The PDK used here is IHP SG13G2 with a modified .lib file: the timing, capacitance and power values were changed, while the .lef, .gds and wire RC files are unchanged. All results below are for the modified .lib, and differ from what the original PDK gives.

===== config.mk =====
export PLATFORM = ihp-sg13g2
export DESIGN_NAME = mmio_data_router
export DESIGN_NICKNAME = d
export VERILOG_FILES = /design/src/rtl/mmio_pkg.sv /design/src/rtl/switch_debouncer.sv /design/src/rtl/mmio_data_router.sv
export SDC_FILE = /design/constraint.sdc
export NUM_CORES = 1
export LEC_CHECK = 0
export BUFFER_PORTS_ARGS = -buffer_cell sg13g2_buf_2
export CAP_MARGIN = 20
export CORE_MARGIN = 20
export CORE_UTILIZATION = 40
export CTS_CLUSTER_SIZE = 5
export DETAILED_ROUTE_END_ITERATION = 16
export LIB_FILES = /design/modified/sg13g2_stdcell_typ_1p20V_25C.lib
export PLACE_DENSITY = 0.7
export SETUP_SLACK_MARGIN = 0.4
export SLEW_MARGIN = 20
export SYNTH_ARGS = -nofsm -noshare
export SYNTH_HDL_FRONTEND = slang
export SYNTH_HIERARCHICAL = 1
export SYNTH_SLANG_ARGS = --single-unit

===== constraint.sdc =====
create_clock -name iClock -period 2.1 [get_ports iClock]
set_clock_uncertainty 0.05 [all_clocks]
set_input_delay 0.315 -clock iClock [delete_from_list [all_inputs] [get_ports iClock]]
set_output_delay 0.315 -clock iClock [all_outputs]
set_load 0.01 [all_outputs]

===== src/rtl/mmio_pkg.sv =====
// Shared definitions for the MIPS memory/IO data path: access sizes, IO map and load lane steering.
package mmio_pkg;

  typedef enum logic [1:0] {
    SIZE_BYTE = 2'b00,
    SIZE_HALF = 2'b01,
    SIZE_WORD = 2'b10,
    SIZE_RSVD = 2'b11
  } access_size_e;

  localparam logic [31:0] IO_BASE_DEF   = 32'hFFFF_FC00;
  localparam logic [9:0]  SW_OFFSET_DEF = 10'h070;

  // Output channel k lives at IO_BASE + 4k.
  function automatic logic [9:0] ch_offset(input int k);
    return 10'(4 * k);
  endfunction

  // Picks the addressed byte/half lane out of a memory word and extends it to 32 bits.
  function automatic logic [31:0] lane_select(input logic [31:0] word,
                                              input logic [1:0]  addr,
                                              input access_size_e size,
                                              input logic        zero_ext);
    logic [7:0]  b;
    logic [15:0] h;
    b = word[{addr, 3'b000} +: 8];
    h = addr[1] ? word[31:16] : word[15:0];
    case (size)
      SIZE_BYTE: return zero_ext ? {24'b0, b} : {{24{b[7]}}, b};
      SIZE_HALF: return zero_ext ? {16'b0, h} : {{16{h[15]}}, h};
      default:   return word;
    endcase
  endfunction

endpackage


===== src/rtl/switch_debouncer.sv =====
// Synchronises raw switch pins and only accepts a new value after it has been steady long enough.
module switch_debouncer #(
  parameter int unsigned IN_W            = 16,
  parameter int unsigned SYNC_STAGES     = 2,
  parameter int unsigned DEBOUNCE_CYCLES = 1000000
) (
  input  logic            clk,
  input  logic            reset,
  input  logic [IN_W-1:0] raw,
  output logic [IN_W-1:0] stable
);

  localparam int unsigned      CNT_W    = $clog2(DEBOUNCE_CYCLES) + 1;
  localparam logic [CNT_W-1:0] CNT_LAST = CNT_W'(DEBOUNCE_CYCLES - 1);

  logic [IN_W-1:0]  sync_q [SYNC_STAGES];
  logic [CNT_W-1:0] cnt_q;
  logic [IN_W-1:0]  synced;
  logic [IN_W-1:0]  upcoming;

  assign synced   = sync_q[SYNC_STAGES-1];
  // The stage just behind the output tells us whether the synced value moves on this edge.
  assign upcoming = sync_q[SYNC_STAGES-2];

  always_ff @(posedge clk) begin
    if (reset) begin
      for (int i = 0; i < SYNC_STAGES; i++) sync_q[i] <= '0;
      cnt_q  <= '0;
      stable <= '0;
    end else begin
      sync_q[0] <= raw;
      for (int i = 1; i < SYNC_STAGES; i++) sync_q[i] <= sync_q[i-1];
      if (synced == stable || synced != upcoming) begin
        cnt_q <= '0;
      end else if (cnt_q >= CNT_LAST) begin
        stable <= synced;
        cnt_q  <= '0;
      end else begin
        cnt_q <= cnt_q + 1'b1;
      end
    end
  end

endmodule


===== src/rtl/mmio_data_router.sv =====
// Load/store steering between the core, data memory and memory-mapped LED/tube/switch registers.
module mmio_data_router
  import mmio_pkg::*;
#(
  parameter int unsigned       DATA_W          = 32,
  parameter int unsigned       NUM_OUT_CH      = 2,
  parameter int unsigned       OUT_W           = 16,
  parameter int unsigned       IN_W            = 16,
  parameter logic [DATA_W-1:0] IO_BASE         = IO_BASE_DEF,
  parameter logic [9:0]        SW_OFFSET       = SW_OFFSET_DEF,
  parameter int unsigned       SYNC_STAGES     = 2,
  parameter int unsigned       DEBOUNCE_CYCLES = 1000000
) (
  input  logic                        iClock,
  input  logic                        iReset,
  input  logic                        iDoLoad,
  input  logic                        iDoStore,
  input  logic [1:0]                  iAccessSize,
  input  logic                        iLoadUnsigned,
  input  logic [DATA_W-1:0]           iAddress,
  input  logic [DATA_W-1:0]           iStoreData,
  input  logic [DATA_W-1:0]           iMemReadData,
  input  logic [IN_W-1:0]             iSwitch,
  output logic [DATA_W-1:0]           oMemAddress,
  output logic [DATA_W-1:0]           oMemWriteData,
  output logic [3:0]                  oMemByteEnable,
  output logic [DATA_W-1:0]           oLoadData,
  output logic [NUM_OUT_CH*OUT_W-1:0] oOutChannels,
  output logic [IN_W-1:0]             oSwitchStable,
  output logic                        oFault
);

  access_size_e          size;
  logic                  is_io, misaligned, hit_sw, io_bad, bad, active;
  logic [NUM_OUT_CH-1:0] hit_ch;
  logic [3:0]            be_raw;
  logic [DATA_W-1:0]     io_rdata;
  logic [OUT_W-1:0]      ch_q [NUM_OUT_CH];

  assign size        = access_size_e'(iAccessSize);
  assign is_io       = (iAddress[DATA_W-1:10] == IO_BASE[DATA_W-1:10]);
  assign hit_sw      = (iAddress[9:0] == SW_OFFSET);
  assign active      = iDoLoad | iDoStore;
  assign oMemAddress = {iAddress[DATA_W-1:2], 2'b00};

  always_comb begin
    misaligned = 1'b0;
    case (size)
      SIZE_HALF: misaligned = iAddress[0];
      SIZE_WORD: misaligned = |iAddress[1:0];
      SIZE_RSVD: misaligned = 1'b1;
      default:   misaligned = 1'b0;
    endcase
  end

  always_comb begin
    hit_ch   = '0;
    io_rdata = '0;
    for (int k = 0; k < NUM_OUT_CH; k++) begin
      hit_ch[k] = (iAddress[9:0] == ch_offset(k));
      if (hit_ch[k]) io_rdata = DATA_W'(ch_q[k]);
    end
    if (hit_sw) io_rdata = DATA_W'(oSwitchStable);
  end

  // Bad accesses (including simultaneous load+store) must leave memory and channels untouched.
  assign io_bad = is_io & ((size != SIZE_WORD) | ~((|hit_ch) | hit_sw));
  assign bad    = misaligned | io_bad | (iDoLoad & iDoStore);

  always_comb begin
    oMemWriteData = iStoreData;
    be_raw        = 4'b0000;
    case (size)
      SIZE_BYTE: begin
        oMemWriteData = {4{iStoreData[7:0]}};
        be_raw        = 4'b0001 << iAddress[1:0];
      end
      SIZE_HALF: begin
        oMemWriteData = {2{iStoreData[15:0]}};
        be_raw        = iAddress[1] ? 4'b1100 : 4'b0011;
      end
      SIZE_WORD: be_raw = 4'b1111;
      default:   be_raw = 4'b0000;
    endcase
    oMemByteEnable = (iDoStore & ~bad & ~is_io) ? be_raw : 4'b0000;
  end

  always_comb begin
    oLoadData = '0;
    if (iDoLoad & ~bad)
      oLoadData = is_io ? io_rdata : lane_select(iMemReadData, iAddress[1:0], size, iLoadUnsigned);
  end

  always_ff @(posedge iClock) begin
    if (iReset) begin
      for (int k = 0; k < NUM_OUT_CH; k++) ch_q[k] <= '0;
      oFault <= 1'b0;
    end else begin
      if (iDoStore & ~bad & is_io) begin
        for (int k = 0; k < NUM_OUT_CH; k++)
          if (hit_ch[k]) ch_q[k] <= iStoreData[OUT_W-1:0];
      end
      if (active & bad) oFault <= 1'b1;
    end
  end

  for (genvar k = 0; k < NUM_OUT_CH; k++) begin : g_out
    assign oOutChannels[k*OUT_W +: OUT_W] = ch_q[k];
  end

  switch_debouncer #(
    .IN_W           (IN_W),
    .SYNC_STAGES    (SYNC_STAGES),
    .DEBOUNCE_CYCLES(DEBOUNCE_CYCLES)
  ) u_switch_debouncer (
    .clk   (iClock),
    .reset (iReset),
    .raw   (iSwitch),
    .stable(oSwitchStable)
  );

endmodule


===== ihp-sg13g2_excerpts/config.mk =====
# Excerpt of ihp-sg13g2/config.mk
# A value set with ?= is a default, which the design's own settings replace.
export DONT_USE_CELLS += \
sg13g2_lgcp_1 \
sg13g2_sighold \
sg13g2_slgcp_1 \
sg13g2_dfrbp_2
export IO_PLACER_V ?= Metal2
export IO_PLACER_H ?= Metal3
export CORE_MARGIN ?= 17.5
export PLACE_DENSITY ?= 0.65
export MIN_ROUTING_LAYER    ?= Metal2
export MAX_ROUTING_LAYER    ?= Metal5

===== ihp-sg13g2_excerpts/tech.lef =====
# Excerpt of ihp-sg13g2/lef/sg13g2_tech.lef
LAYER Metal1
  TYPE ROUTING ;
  DIRECTION HORIZONTAL ;
  PITCH 0.42 ;
  WIDTH 0.16 ;
END Metal1
LAYER Metal2
  TYPE ROUTING ;
  DIRECTION VERTICAL ;
  PITCH 0.48 ;
  WIDTH 0.20 ;
END Metal2
LAYER Metal3
  TYPE ROUTING ;
  DIRECTION HORIZONTAL ;
  PITCH 0.42 ;
  WIDTH 0.20 ;
END Metal3
LAYER Metal4
  TYPE ROUTING ;
  DIRECTION VERTICAL ;
  PITCH 0.48 ;
  WIDTH 0.20 ;
END Metal4
LAYER Metal5
  TYPE ROUTING ;
  DIRECTION HORIZONTAL ;
  PITCH 0.42 ;
  WIDTH 0.20 ;
END Metal5
# Excerpt of ihp-sg13g2/lef/sg13g2_stdcell.lef
SITE CoreSite
  CLASS CORE ;
  SIZE 0.48 BY 3.78 ;
END CoreSite

===== ihp-sg13g2_excerpts/setRC.tcl =====
# Excerpt of ihp-sg13g2/setRC.tcl
# kohm/um and pF/um, for estimates until the routed wires are extracted.
set_layer_rc -layer Metal2 -resistance 2.53519E-03 -capacitance 1.69121E-04
set_layer_rc -layer Metal3 -resistance 1.54329E-03 -capacitance 1.82832E-04
set_layer_rc -layer Metal4 -resistance 6.31424E-04 -capacitance 1.66454E-04
set_layer_rc -layer Metal5 -resistance 6.84051E-04 -capacitance 8.57431E-05
set_wire_rc -signal -resistance 2.07259E-03 -capacitance 1.73072E-04
set_wire_rc -clock -resistance 2.48603E-03 -capacitance 1.44812E-04

===== ihp-sg13g2_excerpts/modified/cells.lib =====
/* modified .lib (not the original values) */
/* Excerpt of the modified library that the flow read. Cells: for some kinds of gate, the type with
   the most instances after synthesis of run 1. It also covers part of the worst setup path after
   synthesis of run 1. Some of that path's arcs have their delay table, with only the index points
   near the path's slews and loads. Where several tables fit an arc's edges, the slowest sets its
   delay; tables that set no delay on this path are left out. Further tables are examples, with
   their first few index points only. Other cells, attributes and tables are omitted. */
/* /design/modified/sg13g2_stdcell_typ_1p20V_25C.lib (modified) */
library (sg13g2_stdcell_typ_1p20V_25C) {
  delay_model : table_lookup;
  capacitive_load_unit (1,pf);
  leakage_power_unit : "1pW";
  time_unit : "1ns";
  voltage_unit : "1V";
  nom_voltage : 1.2;
  power_lut_template (POWER_7x7ds1) {
    variable_1 : input_transition_time;
    variable_2 : total_output_net_capacitance;
  }
  lu_table_template (TIMING_DELAY_7x7ds1) {
    variable_1 : input_net_transition;
    variable_2 : total_output_net_capacitance;
  }
  power_lut_template (passive_POWER_7x1ds1) {
    variable_1 : input_transition_time;
  }
  cell (sg13g2_a221oi_1) {
    area : 14.5152;
    cell_leakage_power : 183.113;
    pin (Y) {
      direction : "output";
      function : "!((A1*A2)+(B1*B2)+C1)";
      timing () {
        related_pin : "B2";
        timing_sense : negative_unate;
        timing_type : combinational;
        when : "(A1 * !A2 * B1 * !C1)";
        cell_rise (TIMING_DELAY_7x7ds1) {
          index_1 ("0.0186, 0.0966");
          index_2 ("0.001, 0.0234, 0.039");
          values ( \
            "0.120216, 0.343728, 0.497451", \
            "0.152619, 0.378101, 0.532197" \
          );
        }
      }
    }
    pin (A1) {
      direction : "input";
      capacitance : 0.0026699;
      rise_capacitance : 0.00264712;
      fall_capacitance : 0.00269266;
    }
    pin (A2) {
      direction : "input";
      capacitance : 0.00270222;
      rise_capacitance : 0.00274568;
      fall_capacitance : 0.00265877;
    }
    pin (B1) {
      direction : "input";
      capacitance : 0.00263208;
      rise_capacitance : 0.00262459;
      fall_capacitance : 0.00263956;
    }
    pin (B2) {
      direction : "input";
      capacitance : 0.00271853;
      rise_capacitance : 0.00277672;
      fall_capacitance : 0.00266035;
    }
    pin (C1) {
      direction : "input";
      capacitance : 0.00257031;
      rise_capacitance : 0.00264003;
      fall_capacitance : 0.00250059;
    }
  }
  cell (sg13g2_and2_1) {
    area : 9.072;
    cell_leakage_power : 148.619;
    pin (X) {
      direction : "output";
      function : "(A*B)";
      timing () {
        related_pin : "B";
        timing_sense : positive_unate;
        timing_type : combinational;
        cell_rise (TIMING_DELAY_7x7ds1) {
          index_1 ("0.174, 0.3294");
          index_2 ("0.001, 0.0234");
          values ( \
            "0.116717, 0.184005", \
            "0.145601, 0.215287" \
          );
        }
      }
    }
    pin (A) {
      direction : "input";
      capacitance : 0.00272054;
      rise_capacitance : 0.00272248;
      fall_capacitance : 0.00271859;
    }
    pin (B) {
      direction : "input";
      capacitance : 0.00271365;
      rise_capacitance : 0.00277077;
      fall_capacitance : 0.00265653;
    }
  }
  cell (sg13g2_buf_1) {
    area : 7.2576;
    cell_leakage_power : 113.627;
    pin (X) {
      direction : "output";
      function : "A";
      timing () {
        related_pin : "A";
        timing_sense : positive_unate;
        timing_type : combinational;
        cell_rise (TIMING_DELAY_7x7ds1) {
          index_1 ("0.0186, 0.0966, 0.174, 0.3294");
          index_2 ("0.0234, 0.039, 0.0648");
          values ( \
            "0.109549, 0.150946, 0.219278", \
            "0.141767, 0.183231, 0.251455", \
            "0.16224, 0.203626, 0.271965", \
            "0.192569, 0.233877, 0.301907" \
          );
        }
      }
    }
    pin (A) {
      direction : "input";
      capacitance : 0.00305558;
      rise_capacitance : 0.00309519;
      fall_capacitance : 0.00301597;
    }
  }
  cell (sg13g2_buf_8) {
    area : 23.5872;
    pin (X) {
      direction : "output";
      function : "A";
      timing () {
        related_pin : "A";
        timing_sense : positive_unate;
        timing_type : combinational;
        cell_fall (TIMING_DELAY_7x7ds1) {
          index_1 ("0.0186, 0.0966, 0.174");
          index_2 ("0.001, 0.1872, 0.312");
          values ( \
            "0.0598888, 0.122155, 0.156087", \
            "0.0951881, 0.158603, 0.192593", \
            "0.11869, 0.184161, 0.218165" \
          );
        }
      }
    }
    pin (A) {
      direction : "input";
      capacitance : 0.0115638;
      rise_capacitance : 0.0117569;
      fall_capacitance : 0.0113707;
    }
  }
  cell (sg13g2_dfrbpq_1) {
    area : 48.9888;
    cell_leakage_power : 449.254;
    pin (Q) {
      direction : "output";
      function : "IQ";
      timing () {
        related_pin : "CLK";
        timing_sense : non_unate;
        timing_type : rising_edge;
        cell_rise (TIMING_DELAY_7x7ds1) {
          index_1 ("0.0186, 0.0966, 0.174");
          index_2 ("0.001, 0.0234, 0.039");
          values ( \
            "0.129739, 0.183891, 0.219844", \
            "0.160923, 0.215553, 0.251601", \
            "0.182228, 0.236757, 0.272797" \
          );
        }
      }
    }
    pin (CLK) {
      direction : "input";
      capacitance : 0.00373907;
      rise_capacitance : 0.00400862;
      fall_capacitance : 0.00342459;
      internal_power () {
        rise_power (passive_POWER_7x1ds1) {
          index_1 ("0.0186, 0.0966");
          values ( \
            "0.0152446, 0.0147115" \
          );
        }
      }
    }
    pin (D) {
      direction : "input";
      capacitance : 0.00191649;
      rise_capacitance : 0.00190287;
      fall_capacitance : 0.00193012;
    }
    pin (RESET_B) {
      direction : "input";
      capacitance : 0.00686699;
      rise_capacitance : 0.0068804;
      fall_capacitance : 0.00685581;
    }
    ff (IQ,IQN) {
      clear : "RESET_B'";
      clocked_on : "CLK";
      next_state : "D";
    }
  }
  cell (sg13g2_inv_1) {
    area : 5.4432;
    cell_leakage_power : 35.9118;
    pin (Y) {
      direction : "output";
      function : "!(A)";
      timing () {
        related_pin : "A";
        timing_sense : negative_unate;
        timing_type : combinational;
        cell_rise (TIMING_DELAY_7x7ds1) {
          index_1 ("0.0186, 0.0966, 0.174");
          index_2 ("0.001, 0.0234");
          values ( \
            "0.0168631, 0.0696155", \
            "0.0326634, 0.104451", \
            "0.0405566, 0.132045" \
          );
        }
      }
    }
    pin (A) {
      direction : "input";
      capacitance : 0.00332624;
      rise_capacitance : 0.00338627;
      fall_capacitance : 0.00326622;
    }
  }
  cell (sg13g2_mux2_1) {
    area : 18.144;
    cell_leakage_power : 253.729;
    pin (X) {
      direction : "output";
      function : "(!S*A0)+(S*A1)";
      timing () {
        related_pin : "A0";
        timing_sense : positive_unate;
        timing_type : combinational;
        cell_rise (TIMING_DELAY_7x7ds1) {
          index_1 ("0.0186, 0.0966");
          index_2 ("0.001, 0.0234");
          values ( \
            "0.0544337, 0.103091", \
            "0.0789026, 0.127789" \
          );
        }
      }
      internal_power () {
        related_pin : "S";
        rise_power (POWER_7x7ds1) {
          index_1 ("0.0186, 0.0966");
          index_2 ("0.001, 0.0234");
          values ( \
            "0.016429, 0.0171178", \
            "0.0162636, 0.0169176" \
          );
        }
      }
    }
    pin (A0) {
      direction : "input";
      capacitance : 0.00308641;
      rise_capacitance : 0.00313354;
      fall_capacitance : 0.00303927;
    }
    pin (A1) {
      direction : "input";
      capacitance : 0.00320192;
      rise_capacitance : 0.00324886;
      fall_capacitance : 0.00315498;
    }
    pin (S) {
      direction : "input";
      capacitance : 0.00560584;
      rise_capacitance : 0.00565721;
      fall_capacitance : 0.00555447;
    }
  }
  cell (sg13g2_nand2_1) {
    area : 7.2576;
    cell_leakage_power : 46.31;
    pin (Y) {
      direction : "output";
      function : "!(A*B)";
      timing () {
        related_pin : "B";
        timing_sense : negative_unate;
        timing_type : combinational;
        cell_fall (TIMING_DELAY_7x7ds1) {
          index_1 ("0.0966, 0.174, 0.3294");
          index_2 ("0.001, 0.0234");
          values ( \
            "0.0752149, 0.207976", \
            "0.0932037, 0.247412", \
            "0.11634, 0.311958" \
          );
        }
      }
    }
    pin (A) {
      direction : "input";
      capacitance : 0.00386715;
      rise_capacitance : 0.00392304;
      fall_capacitance : 0.00381125;
    }
    pin (B) {
      direction : "input";
      capacitance : 0.00399068;
      rise_capacitance : 0.00414868;
      fall_capacitance : 0.00383267;
    }
  }
  cell (sg13g2_nor2b_1) {
    area : 9.072;
    cell_leakage_power : 139.376;
    pin (Y) {
      direction : "output";
      function : "!(A+!B_N)";
      internal_power () {
        related_pin : "B_N";
        rise_power (POWER_7x7ds1) {
          index_1 ("0.0186, 0.0966");
          index_2 ("0.001, 0.0234, 0.039");
          values ( \
            "0.0080768, 0.00838642, 0.00836431", \
            "0.00789238, 0.00828868, 0.0084621" \
          );
        }
      }
    }
    pin (A) {
      direction : "input";
      capacitance : 0.00397593;
      rise_capacitance : 0.00407644;
      fall_capacitance : 0.00387543;
    }
    pin (B_N) {
      direction : "input";
      capacitance : 0.00308166;
      rise_capacitance : 0.00312274;
      fall_capacitance : 0.00304061;
    }
  }
  cell (sg13g2_nor3_1) {
    area : 9.072;
    pin (Y) {
      direction : "output";
      function : "!(A+B+C)";
      timing () {
        related_pin : "C";
        timing_sense : negative_unate;
        timing_type : combinational;
        cell_rise (TIMING_DELAY_7x7ds1) {
          index_1 ("0.0186, 0.0966");
          index_2 ("0.001, 0.0234, 0.039");
          values ( \
            "0.0648646, 0.301966, 0.46317", \
            "0.094315, 0.336678, 0.498515" \
          );
        }
      }
    }
    pin (A) {
      direction : "input";
      capacitance : 0.00409493;
      rise_capacitance : 0.00403938;
      fall_capacitance : 0.00415048;
    }
    pin (B) {
      direction : "input";
      capacitance : 0.00411027;
      rise_capacitance : 0.0040972;
      fall_capacitance : 0.00412336;
    }
    pin (C) {
      direction : "input";
      capacitance : 0.00394231;
      rise_capacitance : 0.0040476;
      fall_capacitance : 0.00383702;
    }
  }
  cell (sg13g2_o21ai_1) {
    area : 9.072;
    cell_leakage_power : 135.505;
    pin (Y) {
      direction : "output";
      function : "!((A1+A2)*B1)";
      timing () {
        related_pin : "A1";
        timing_sense : negative_unate;
        timing_type : combinational;
        cell_rise (TIMING_DELAY_7x7ds1) {
          index_1 ("0.0186, 0.0966");
          index_2 ("0.001, 0.0234");
          values ( \
            "0.0835519, 0.279534", \
            "0.119185, 0.32004" \
          );
        }
      }
    }
    pin (A1) {
      direction : "input";
      capacitance : 0.00387728;
      rise_capacitance : 0.00398381;
      fall_capacitance : 0.00377076;
    }
    pin (A2) {
      direction : "input";
      capacitance : 0.00384169;
      rise_capacitance : 0.00405667;
      fall_capacitance : 0.00362671;
    }
    pin (B1) {
      direction : "input";
      capacitance : 0.00369107;
      rise_capacitance : 0.00379456;
      fall_capacitance : 0.00358759;
    }
  }
  cell (sg13g2_or2_1) {
    area : 9.072;
    cell_leakage_power : 120.64;
    pin (X) {
      direction : "output";
      function : "(A+B)";
    }
    pin (A) {
      direction : "input";
      capacitance : 0.00313531;
      rise_capacitance : 0.00312331;
      fall_capacitance : 0.0031473;
    }
    pin (B) {
      direction : "input";
      capacitance : 0.00291734;
      rise_capacitance : 0.00298318;
      fall_capacitance : 0.00285149;
    }
  }
  cell (sg13g2_or4_1) {
    area : 14.5152;
    pin (X) {
      direction : "output";
      function : "(A+B+C+D)";
      timing () {
        related_pin : "B";
        timing_sense : positive_unate;
        timing_type : combinational;
        cell_fall (TIMING_DELAY_7x7ds1) {
          index_1 ("0.0186, 0.0966");
          index_2 ("0.001, 0.0234");
          values ( \
            "0.230283, 0.340688", \
            "0.263971, 0.374575" \
          );
        }
      }
    }
    pin (A) {
      direction : "input";
      capacitance : 0.00328657;
      rise_capacitance : 0.0033033;
      fall_capacitance : 0.00326984;
    }
    pin (B) {
      direction : "input";
      capacitance : 0.00317138;
      rise_capacitance : 0.00321596;
      fall_capacitance : 0.00312682;
    }
    pin (C) {
      direction : "input";
      capacitance : 0.00312978;
      rise_capacitance : 0.00319452;
      fall_capacitance : 0.00306504;
    }
    pin (D) {
      direction : "input";
      capacitance : 0.00302551;
      rise_capacitance : 0.00315794;
      fall_capacitance : 0.00289307;
    }
  }
  cell (sg13g2_tiehi) {
    area : 7.2576;
    cell_leakage_power : 39.4849;
    pin (L_HI) {
      direction : "output";
      function : "1";
    }
  }
  cell (sg13g2_xnor2_1) {
    area : 14.5152;
    cell_leakage_power : 130.494;
    pin (Y) {
      direction : "output";
      function : "!(A^B)";
      timing () {
        related_pin : "A";
        timing_sense : non_unate;
        timing_type : combinational;
        cell_rise (TIMING_DELAY_7x7ds1) {
          index_1 ("0.0186, 0.0966");
          index_2 ("0.001, 0.0234, 0.039");
          values ( \
            "0.0620116, 0.212513, 0.315036", \
            "0.0934091, 0.249185, 0.352122" \
          );
        }
      }
    }
    pin (A) {
      direction : "input";
      capacitance : 0.00657749;
      rise_capacitance : 0.00661633;
      fall_capacitance : 0.00653866;
    }
    pin (B) {
      direction : "input";
      capacitance : 0.00595332;
      rise_capacitance : 0.00597824;
      fall_capacitance : 0.0059284;
    }
  }
}

# results with the modified .lib
# Use of the excerpt's cells after synthesis of run 1
synth_cells_by_type:
  columns: ["cell_type", "count", "area_um2"]
  rows:
  - ["nor2b_1", 106, 961.6]
  - ["dfrbpq_1", 102, 4996.9]
  - ["buf_1", 85, 616.9]
  - ["nand2_1", 67, 486.3]
  - ["mux2_1", 57, 1034.2]
  - ["a221oi_1", 42, 609.6]
  - ["o21ai_1", 31, 281.2]
  - ["xnor2_1", 28, 406.4]
  - ["nor3_1", 27, 244.9]
  - ["inv_1", 25, 136.1]
  - ["and2_1", 8, 72.6]
  - ["or2_1", 5, 45.4]
  - ["buf_8", 2, 47.2]
  - ["tiehi", 2, 14.5]
  - ["or4_1", 1, 14.5]
  - ["types not in the excerpt (21)", 170, 1928.4]
  - ["total", 758, 11896.7]

# Slew, load and delay along the worst setup path after synthesis of run 1
# Ideal clock, no wire load.
synth_launch:
  path_type: "input-to-output"
  port_arrival_ns: 0.3150
synth_path_arcs:
  columns: ["cell_type", "pins", "edges", "input_slew_ns", "output_load_pF", "arc_delay_ns"]
  rows:
  - ["buf_8", "A -> X", "fall -> fall", 0.0000, 0.0319, 0.0618]
  - ["or4_1", "B -> X", "fall -> fall", 0.0255, 0.0048, 0.2519]
  - ["buf_4", "A -> X", "fall -> fall", 0.0607, 0.0252, 0.0946]
  - ["nor3_1", "C -> Y", "fall -> rise", 0.0335, 0.0111, 0.1782]
  - ["and2_1", "B -> X", "rise -> rise", 0.2114, 0.0031, 0.1300]
  - ["buf_1", "A -> X", "rise -> rise", 0.0302, 0.0280, 0.1265]
  - ["buf_1", "A -> X", "rise -> rise", 0.1161, 0.0415, 0.1949]
  - ["nand2_1", "B -> Y", "rise -> fall", 0.1681, 0.0027, 0.1031]
  - ["a221oi_1", "B2 -> Y", "fall -> rise", 0.0579, 0.0100, 0.2267]
synth_capture:
  t_arrival_ns: 1.6827
  required_time_ns: 1.7350
  path_slack_ns: 0.0523

# results with the modified .lib
==> run metrics, run 1 <==
status=finished, violations left; failing checks=max-fanout violations, negative setup slack; Slew HR=81.15%; share of cells above drive strength 1=33.66%; worst r2r src=u_switch_debouncer/sync_q[0][16]; Synth top cells by count=nor2b_1 (106), dfrbpq_1 (102), buf_1 (85); tap cells=0; Syn Area/Cell=15.70 sq um; GRT overflow=0; TritonCTS clock tree=done; Total Wirelength=35800 um; final hold vios=0; global-route wire length before repair=50350 um; Crit. End Element=flop; pins over their fanout limit=1; Worst Path Buf+Inv=17; final setup vio count=1; area leader, netlist=dfrbpq_1; Final WS setup=-0.02462 ns; row cnt=44; Yosys reg bits=102; Slew Viols, Final=0; pre-CTS setup slack=-0.1179 ns; Clock Sinks=102; Worst-Skew Late Latency=0.33 ns; cell family with most CP delay=buffers and inverters; buffer depth of the longest clock path=2; crit share post-route=101.2%; htree depth=4; Metal4 Wirelength=1587 um; unrepaired setup endpoints after global routing=true; hpwl dp=29180 um; setup_tns=-0.02462 ns; register area share after synthesis=42.00%; routed length on Metal2=between 15000 and 20000 um; drt drc=0; ANT cells=0; WS Path Type=in -> reg; Die W=212.5 um; Placed Area=approximately 15000 sq um; Die H=212.5 um; starting DRC count in detailed routing=451; clock-pin slew on the worst setup and hold paths=roughly 0.03 ns; DRT Pass-1 Iters=4; area share of the largest cell type after synthesis=42.00%; CP required=2.27 ns; Die Area=45140 sq um; Root Buffer=buf_8; dominant cells by area after synthesis=dfrbpq_1 (42%), mux2_1 (8.7%), nor2b_1 (8.1%); post-layout minimum cycle time=between 2 and 2.5 ns; Layout Nets=1323; antenna violations before repair=0; Max Clk Rate=about 470 MHz; Metal3 wire len=roughly 15000 um; CP Launch Point=iAddress[6]; critical path's slowest cell=o21ai_1; io pins=268; largest net degree at the start of global routing=17; Routed Antenna Nets=0; max-cap violations=0; Cell Chain, Critical Path=buf_2 > nand2_1 > o21ai_1 > nand4_1 > buf_1 > buf_1 > buf_1 > buf_1 > buf_1 > buf_1 > buf_1 > buf_1 > buf_1 > buf_1 > buf_1 > buf_1 > buf_1 > buf_1 > buf_1 > buf_1 > a221oi_1 > a21oi_1; power density over cell area=393.1 nW/um^2; crit path max fanout=3; maximum VDD drop=between 4000 and 5000 uV; min-delay src=iSwitch[10]; area delta synth->final=45.42%; number of I/O port buffers=265; overall power=0.006800 W; Hold Buf Count CTS=0; gp weighted congestion=0.6270; CTS buffer count=17; Hold/Removal Path Class=in -> reg; Top FF cell, synth=dfrbpq_1; via count=approximately 6900; Via density=5.664; Core Area=28580 sq um; Yosys Warn Count=4; cell with the most instances after synthesis=nor2b_1; Cells after Synth=between 700 and 800; Crit path top cell by count=buf_1; type of origin of the critical path=input port; wire length per cell=around 30 um; WHS=0.09039 ns; Yosys cell types=36; vias in the first global route=6678; Initial Util=a little over two fifths; Worst-Margin Slew=0.4727 ns; max incr delay on CP=0.23 ns; gr usage total=slightly above 10%; Arr. time, crit path=2.29 ns; synthesized cell area=11900 sq um; Leak=631.7 nW; post-route cell area=17300 sq um
routing by layer:
layer   part of all wire [%]  global-route usage [%]  up-vias
Metal4                   4.4                  0.3937        0
Metal2                    54                   25.93     3204
Metal5                     0                 0.04639        -
Metal3                    42                   15.24      188
Metal1                     -                       -     3473
path summary, 6_finish.rpt:
path	end	slack, ns	depth (start not counted)
min	u_switch_debouncer/sync_q[0][10]	0.09	2
max	oFault	-0.02	22
max reg2reg	u_switch_debouncer/cnt_q[12]	0.44	8
min reg2reg	u_switch_debouncer/sync_q[0][17]	0.21	1
state kept, by name (all words and copies together) (netlist names):
name	count
u_switch_debouncer/cnt_q	21
oFault	1
u_switch_debouncer/sync_q	32
u_switch_debouncer/stable	16
ch_q	32
worst register-to-register path, stage by stage (launching register included):
cell and delay, ns:
dfrbpq_1 0.17, xor2_1 0.15, nor4_2 0.22, nand4_1 0.23
buf_2 0.13, or3_2 0.27, buf_1 0.09, buf_4 0.10
nor3_1 0.12
through the flow:
| step | instances | util, % |
|---|---|---|
| floorplan | 859 | - |
| global placement | 1130 | 52.91 |
| detailed placement | 1131 | 52.94 |
| CTS | 1195 | 58.18 |
| global route | 1212 | 60.53 |
| finish | 1212 | 60.53 |
placed cells by master (no fill, tap or decap), types with 21 or more instances in the layout:
cell and instances:
nor2b_1 106, dfrbpq_1 99, buf_2 287, buf_1 105, a21oi_1 21, mux2_1 57, tiehi 102, xnor2_1 28
o21ai_1 31, buf_16 24, nor4_2 22, xor2_1 22, a221oi_1 42, nand2_1 66, inv_1 25
logic make-up (layout without fill, tap and decap cells):
| family | count (synthesis) | after routing | synth area share [%] |
|---|---|---|---|
| compound gates | 122 | 122 | 11.65 |
| xor+xnor | 50 | 50 | 6.101 |
| buf+inv | 121 | 474 | 7.595 |
| flops | 102 | 102 | 42.00 |
| mux | 58 | 58 | 9.013 |
| other cells | 4 | 105 | 0.2440 |
| simple gates | 301 | 301 | 23.40 |
what timing repair did:
item | CTS | global route
gates cloned | 0 | 0
pin swaps | 30 | 24
gates resized for setup | 44 | 75
endpoints found under the setup margin | 101 | 106
setup buffers | 37 | 17
final cells by class:
type | instances | area (sq um)
sequential | 102 | 5002
timing repair buffer | 422 | 4229
clock buffer | 27 | 840.1
fill | 1511 | 11280
tie | 105 | 762.0
inverter | 25 | 136.1
multi-input combinational | 531 | 6330
power breakdown:
| group | internal [W] | switching (W) |
|---|---|---|
| logic | 0.000352 | 0.000297 |
| clock network | 0.00175 | 0.000715 |
| registers | 0.00367 | 0.0000172 |
| total | 0.00577 | 0.00103 |
(Power assumes the default switching activity.)
==> run 2, diff against run 1 <==
- CELL_PAD_IN_SITES_DETAIL_PLACEMENT: unset -> 1
- CELL_PAD_IN_SITES_GLOBAL_PLACEMENT: unset -> 1
- CORE_UTILIZATION: 40 -> 39
- PLACE_DENSITY: 0.7 -> 0.86
- RECOVER_POWER: unset -> 100
# results with the modified .lib
==> run 2 against run 1 <==
Against the previous run:
- the flow still finishes with violations (max-fanout violations, negative setup slack)
- flip-flop and latch count is the same
- die area grew 2.1%
- hold slack lost 0.0012 ns
- non-clock buffer count shrank 31
- power grew 0.68%
- critical endpoint is now oLoadData[8]
- largest cell class unchanged
- largest power group unchanged
==> run metrics, run 2 (synthesis gave the netlist of run 1 again) <==
CTS buffer count=17 (unchanged); final setup vio count=12 (+11); pins over their fanout limit=1 (unchanged); Placed Area=15070 sq um (-0.42%); area delta synth->final=42.35%; share of cells above drive strength 1=33.11% (-0.56 points); Worst-Margin Slew=0.5242 ns (+0.05148 ns); Leak=594.8 nW (-5.8%); Hold Buf Count CTS=0 (unchanged); Clk network pwr share=36.7% (+0.4 points); row cnt=45 (+2.3%); Slew Viols, Final=0 (unchanged); Core Area=29640 sq um (+3.7%); internal power=0.005756 W (-0.26%); type of origin of the critical path=input port; hpwl dp=31500 um (+7.9%); Top Registers=ch_q (32), u_switch_debouncer/sync_q (32), u_switch_debouncer/cnt_q (21); ANT cells=0 (unchanged); Initial Util=40.14% (-1.5 points); drt drc=0 (unchanged); starting DRC count in detailed routing=602 (+33%); Total Wirelength=42790 um (+20%); DRT Pass-1 Iters=5 (+1); Worst-Skew Late Latency=0.33 ns (about the same); Clock Sinks=102 (unchanged); vias in the first global route=7138 (+6.9%); unrepaired setup endpoints after global routing=true; htree depth=4 (unchanged); Arr. time, crit path=1.80 ns (-0.49 ns); switching pwr=0.001090 W (+6.0%); crit path max fanout=7 (+4); post-layout minimum cycle time=2.169 ns (+0.04419 ns); buffer depth of the longest clock path=2 (unchanged); Max Clk Rate=461.1 MHz (-2.0%); crit share post-route=103.3% (+2.1 points); final hold vios=0 (unchanged); Comb pwr share=9.5% (about the same); gr usage total=11.28% (+1.2 points); failing checks=max-fanout violations, negative setup slack; largest net degree at the start of global routing=17 (unchanged); Die H=214.7 um (+1.0%); global-route wire length before repair=57240 um (+14%); wire length per cell=36.23 um (+23%); Die W=214.7 um (+1.0%); Slew HR=79.10% (-2.1 points); max-cap violations=0 (unchanged); antenna violations before repair=0 (unchanged); Routed Antenna Nets=0 (unchanged); maximum VDD drop=7685 uV (+74%); Layout Nets=1292 (-2.3%); CP required=1.74 ns (-0.53 ns); io pins=268 (unchanged); commonest non-fill, non-tap cell in the layout=buf_2; number of I/O port buffers=265 (unchanged); status=finished, violations left; clock-pin slew on the worst setup and hold paths=0.03 ns (about the same); Hold/Removal Path Class=in -> reg; TritonCTS clock tree=done; Root Buffer=buf_8; power density over cell area=404.3 nW/um^2 (+2.8%); most frequent cells in the layout=buf_2 (292), nor2b_1 (106), tiehi (102), dfrbpq_1 (100), buf_1 (69); sequential share of power=53.9% (-0.3 points); setup_tns=-0.4129 ns (-0.3883 ns); Crit. End Element=output port; Die Area=46080 sq um (+2.1%); sw frac=15.92% (+0.79 points); pre-CTS setup slack=-0.09174 ns (+0.02615 ns); via count=7233 (+5.4%); Final WS setup=-0.06881 ns (-0.04419 ns); post-route cell area=16940 sq um (-2.1%); Via density=6.124 (+8.1%); WS Path Type=in -> out; GRT overflow=0 (unchanged); tap cells=0 (unchanged); gp weighted congestion=0.5336 (-15%)
[run 2: changes by cell type in the layout (fill, tap and decap cells not counted), moves of 2 or more]
| cell | previous run | this run |
|---|---|---|
| a21oi_2 | 10 | 0 |
| nor3_1 | 15 | 24 |
| nor3_2 | 17 | 8 |
| buf_1 | 105 | 69 |
| a21oi_1 | 21 | 31 |
| buf_8 | 15 | 17 |
| buf_2 | 287 | 292 |
[run 2: path summary, 6_finish.rpt]
kind / from / slack (ns) / cells after the start / endpoint
worst max-delay path: iAddress[9] / -0.07 / 8 / oLoadData[8]
worst min-delay path: iSwitch[3] / 0.09 / 2 / u_switch_debouncer/sync_q[0][3]
worst max register to register: u_switch_debouncer/sync_q[0][23] / 0.45 / 7 / u_switch_debouncer/cnt_q[3]
worst min register to register: u_switch_debouncer/sync_q[0][13] / 0.21 / 1 / u_switch_debouncer/sync_q[0][29]
[run 2: critical path, stage by stage]
cell and delay, ns:
buf_8 0.05, or4_1 0.34, or3_1 0.24, nor2_2 0.17, buf_4 0.16, a221oi_1 0.11
a221oi_1 0.25, buf_2 0.15
[run 2: layer usage]
metal	GRT usage (%)	up-vias	routed length, um
Metal3	15.91	322	16790
Metal1	-	3429	-
Metal5	0	-	30
Metal4	0.4266	4	2911
Metal2	30.47	3478	23060
[run 2: what timing repair did]
action                                  4_1_cts  5_1_grt
setup buffers                                16       17
resized for setup                            49       61
endpoints found under the setup margin      105       93
gates cloned                                  0        0
pin swaps                                    25       25
[run 2: area by class of cell]
| cell class | instances | area, sq um |
|---|---|---|
| fill | 2066 | 12700 |
| multi-input combinational | 531 | 6196 |
| sequential | 102 | 5000 |
| timing repair buffer | 391 | 4001 |
| clock buffer | 27 | 840.1 |
| tie | 105 | 762.0 |
| inverter | 25 | 136.1 |
[run 2: through the flow]
step | power, W | hold WS (ns) | util, % | std cells
5_1_grt | 0.006989 | 0.05306 | 57.14 | 1181
3_5_place_dp | 0.004300 | 0.2078 | 50.84 | 1121
3_3_place_gp | 0.004288 | 0.2050 | 50.84 | 1121
6_report | 0.006846 | 0.08920 | 57.14 | 1181
4_1_cts | 0.006812 | 0.05178 | 55.13 | 1164
2_1_floorplan | 0.004037 | 0.1985 | - | 859
[run 2: power groups by stage]
stage                     Sequential, W  Combinational [W]  Clock (W)
final                           0.00369           0.000647    0.00251
after detailed placement        0.00372           0.000578          0
after floorplan                 0.00372           0.000321          0
after global placement          0.00372           0.000568          0
after CTS                       0.00369           0.000604    0.00252
after global routing            0.00369           0.000687    0.00261
==> run 3, diff against run 2 <==
- CORE_UTILIZATION: 39 -> 40
- PLACE_DENSITY: 0.86 -> 0.87
- clock period: 2.1 -> 2.7 ns (I/O delays scaled with it)
# results with the modified .lib
==> run 3 against run 2 <==
Against the previous run:
- the run ends with max-fanout violations unresolved
- global-route usage fell by 0.74 points
- routed wire length fell by 14%
- clock power fell by 24%
- largest cell class unchanged
- critical path type unchanged
==> run metrics, run 3 (synthesis gave the netlist of run 1 again) <==
Clock Sinks=102 (unchanged); final setup vio count=0 (-12); buffer depth of the longest clock path=2 (unchanged); starting DRC count in detailed routing=388 (-36%); max incr delay on CP=0.33 ns (about the same); Slew Viols, Final=0 (unchanged); Core Area=28580 sq um (-3.6%); Crit path top cell by count=buf_1; tap cells=0 (unchanged); clock-pin slew on the worst setup and hold paths=0.03 ns (about the same); Layout Nets=1255 (-2.9%); hpwl dp=30820 um (-2.1%); Top Registers=ch_q (32), u_switch_debouncer/sync_q (32), u_switch_debouncer/cnt_q (21); antenna violations before repair=0 (unchanged); sw frac=15.21% (-0.72 points); via count=6544 (-9.5%); WP depth=9 (+1); Arr. time, crit path=1.95 ns (+0.15 ns); final non-filler cell total=1144 (-3.1%); commonest non-fill, non-tap cell in the layout=buf_1; ANT cells=0 (unchanged); setup_tns=0 ns (+0.4129 ns); Die W=212.5 um (-1.0%); Initial Util=41.63% (+1.5 points); Worst-Margin Slew=0.8757 ns (+0.3515 ns); DRT Pass-1 Iters=4 (-1); drt drc=0 (unchanged); area delta synth->final=32.19%; vias in the first global route=6744 (-5.5%); GR Layer Usage Metal2=27.67% (-2.8 points); cell family with most CP delay=simple AND/OR/NAND/NOR gates; Hold/Removal Path Class=in -> reg; Hold Path Depth=2 (unchanged); global route hottest layer=Metal2; Cell Chain, Critical Path=buf_1 > or4_1 > buf_1 > or3_1 > nor2_2 > buf_2 > a221oi_1 > a221oi_1 > buf_1; io pins=268 (unchanged); GRT overflow=0 (unchanged); Die Area=45140 sq um (-2.0%); grt Metal4 use=0.07873% (-0.35 points); wire length per cell=32.18 um (-11%); Via density=5.720 (-6.6%); most frequent cells in the layout=buf_1 (214), buf_2 (136), nor2b_1 (106), dfrbpq_1 (102), tiehi (102); power density over cell area=332.7 nW/um^2 (-18%); CTS buffer count=17 (unchanged); Worst Path Buf+Inv=4 (+1); post-layout minimum cycle time=2.405 ns; critical path's slowest cell=or4_1; Crit. End Element=output port; gr usage total=10.54% (-0.74 points); crit path max fanout=3 (-4); CP required=2.25 ns (+0.51 ns); Max Clk Rate=between 400 and 500 MHz; switching pwr=0.0007956 W (-27%); sequential share of power=54.8% (+0.9 points); Routed Antenna Nets=0 (unchanged); R2R cell count=6 (-1); global-route wire length before repair=52750 um (-7.8%); largest net degree at the start of global routing=17 (unchanged); Die H=212.5 um (-1.0%); Comb pwr share=8.4% (-1.1 points); maximum VDD drop=8667 uV (+13%); Slew HR=65.08% (-14 points); share of cells above drive strength 1=16.26% (-17 points); crit share post-route=slightly below 90%; WS Path Type=in -> out; row cnt=44 (-2.2%); Hold Buf Count CTS=0 (unchanged); number of I/O port buffers=265 (unchanged); failing checks=max-fanout violations; Worst-Skew Late Latency=0.33 ns (about the same); htree depth=4 (unchanged); gp weighted congestion=0.6056 (+13%); Clk network pwr share=36.8% (about the same); unrepaired setup endpoints after global routing=true; internal power=0.004436 W (-23%); type of origin of the critical path=input port; Root Buffer=buf_8; max-cap violations=0 (unchanged); placed insts=1100 (-1.9%); final hold vios=0 (unchanged); GR Util Metal3=15.77% (-0.14 points); TritonCTS clock tree=done; Total Wirelength=36810 um (-14%); status=finished, violations left; pins over their fanout limit=1 (unchanged); Leak=574.4 nW (-3.4%)
==> run 3: changes by cell type in the layout (fill, tap and decap cells not counted), moves of 9 or more <==
cell / previous run / this run
a21oi_1: 31 / 22
a21oi_2: 0 / 9
buf_1: 69 / 214
buf_2: 292 / 136
buf_4: 17 / 4
nor4_1: 5 / 24
nor4_2: 21 / 2
==> run 3: final timing paths <==
check | startpoint | endpoint | slack, ns
worst max register to register | u_switch_debouncer/sync_q[0][19] | u_switch_debouncer/cnt_q[9] | 0.81
worst min register to register | u_switch_debouncer/sync_q[0][8] | u_switch_debouncer/sync_q[0][24] | 0.22
worst min-delay path | iSwitch[14] | u_switch_debouncer/sync_q[0][14] | 0.18
worst max-delay path | iAddress[1] | oLoadData[0] | 0.30
==> run 3: worst register-to-register path, delay by kind of cell, from the launching register on <==
kind                   cells  stage delay [ns]
flip-flops                 1             0.18
buffers and inverters      1             0.20
XOR/XNOR                   1             0.14
AND/OR/NAND/NOR            4             1.17
==> run 3: what timing repair did <==
item,in CTS,in global routing
setup buffers,8,9
pin swaps,11,10
setup endpoints to repair,24,24
cloned,0,0
resized for setup,21,25
==> run 3: layout make-up <==
class | count | area [sq um]
fillers | 2095 | 12850
multi-input cells | 531 | 5980
flip-flops and latches | 102 | 4997
repair buffers | 354 | 3012
clock buffers | 27 | 840.1
tie cells | 105 | 762.0
inverters | 25 | 136.1
==> run 3: through the flow <==
| step | hold WS (ns) | util [%] | area, sq um | power [W] | setup WS (ns) |
|---|---|---|---|---|---|
| 2_1_floorplan | 0.1985 | - | 12630 | 0.003137 | 0.4723 |
| 3_3_place_gp | 0.2043 | 51.88 | 14830 | 0.003325 | 0.2567 |
| 3_5_place_dp | 0.2072 | 51.88 | 14830 | 0.003334 | 0.2229 |
| 4_1_cts | 0.1652 | 55.44 | 15850 | 0.005268 | 0.3755 |
| 5_1_grt | 0.1401 | 55.03 | 15730 | 0.005351 | 0.1437 |
| 6_report | 0.1813 | 55.03 | 15730 | 0.005232 | 0.2952 |
==> run 3: per-layer routing <==
layer,wire [um],vias up
Metal5,14,-
Metal4,1091,4
Metal3,15430,156
Metal2,20270,3040
Metal1,-,3344
==> run 3: power groups by stage <==
stage	clock network [W]	logic, W	registers [W]
4_1_cts	0.00195	0.000448	0.00287
3_5_place_dp	0	0.000439	0.00289
5_1_grt	0.00201	0.000474	0.00287
3_3_place_gp	0	0.000431	0.00289
6_report	0.00192	0.000442	0.00287
2_1_floorplan	0	0.000248	0.00289
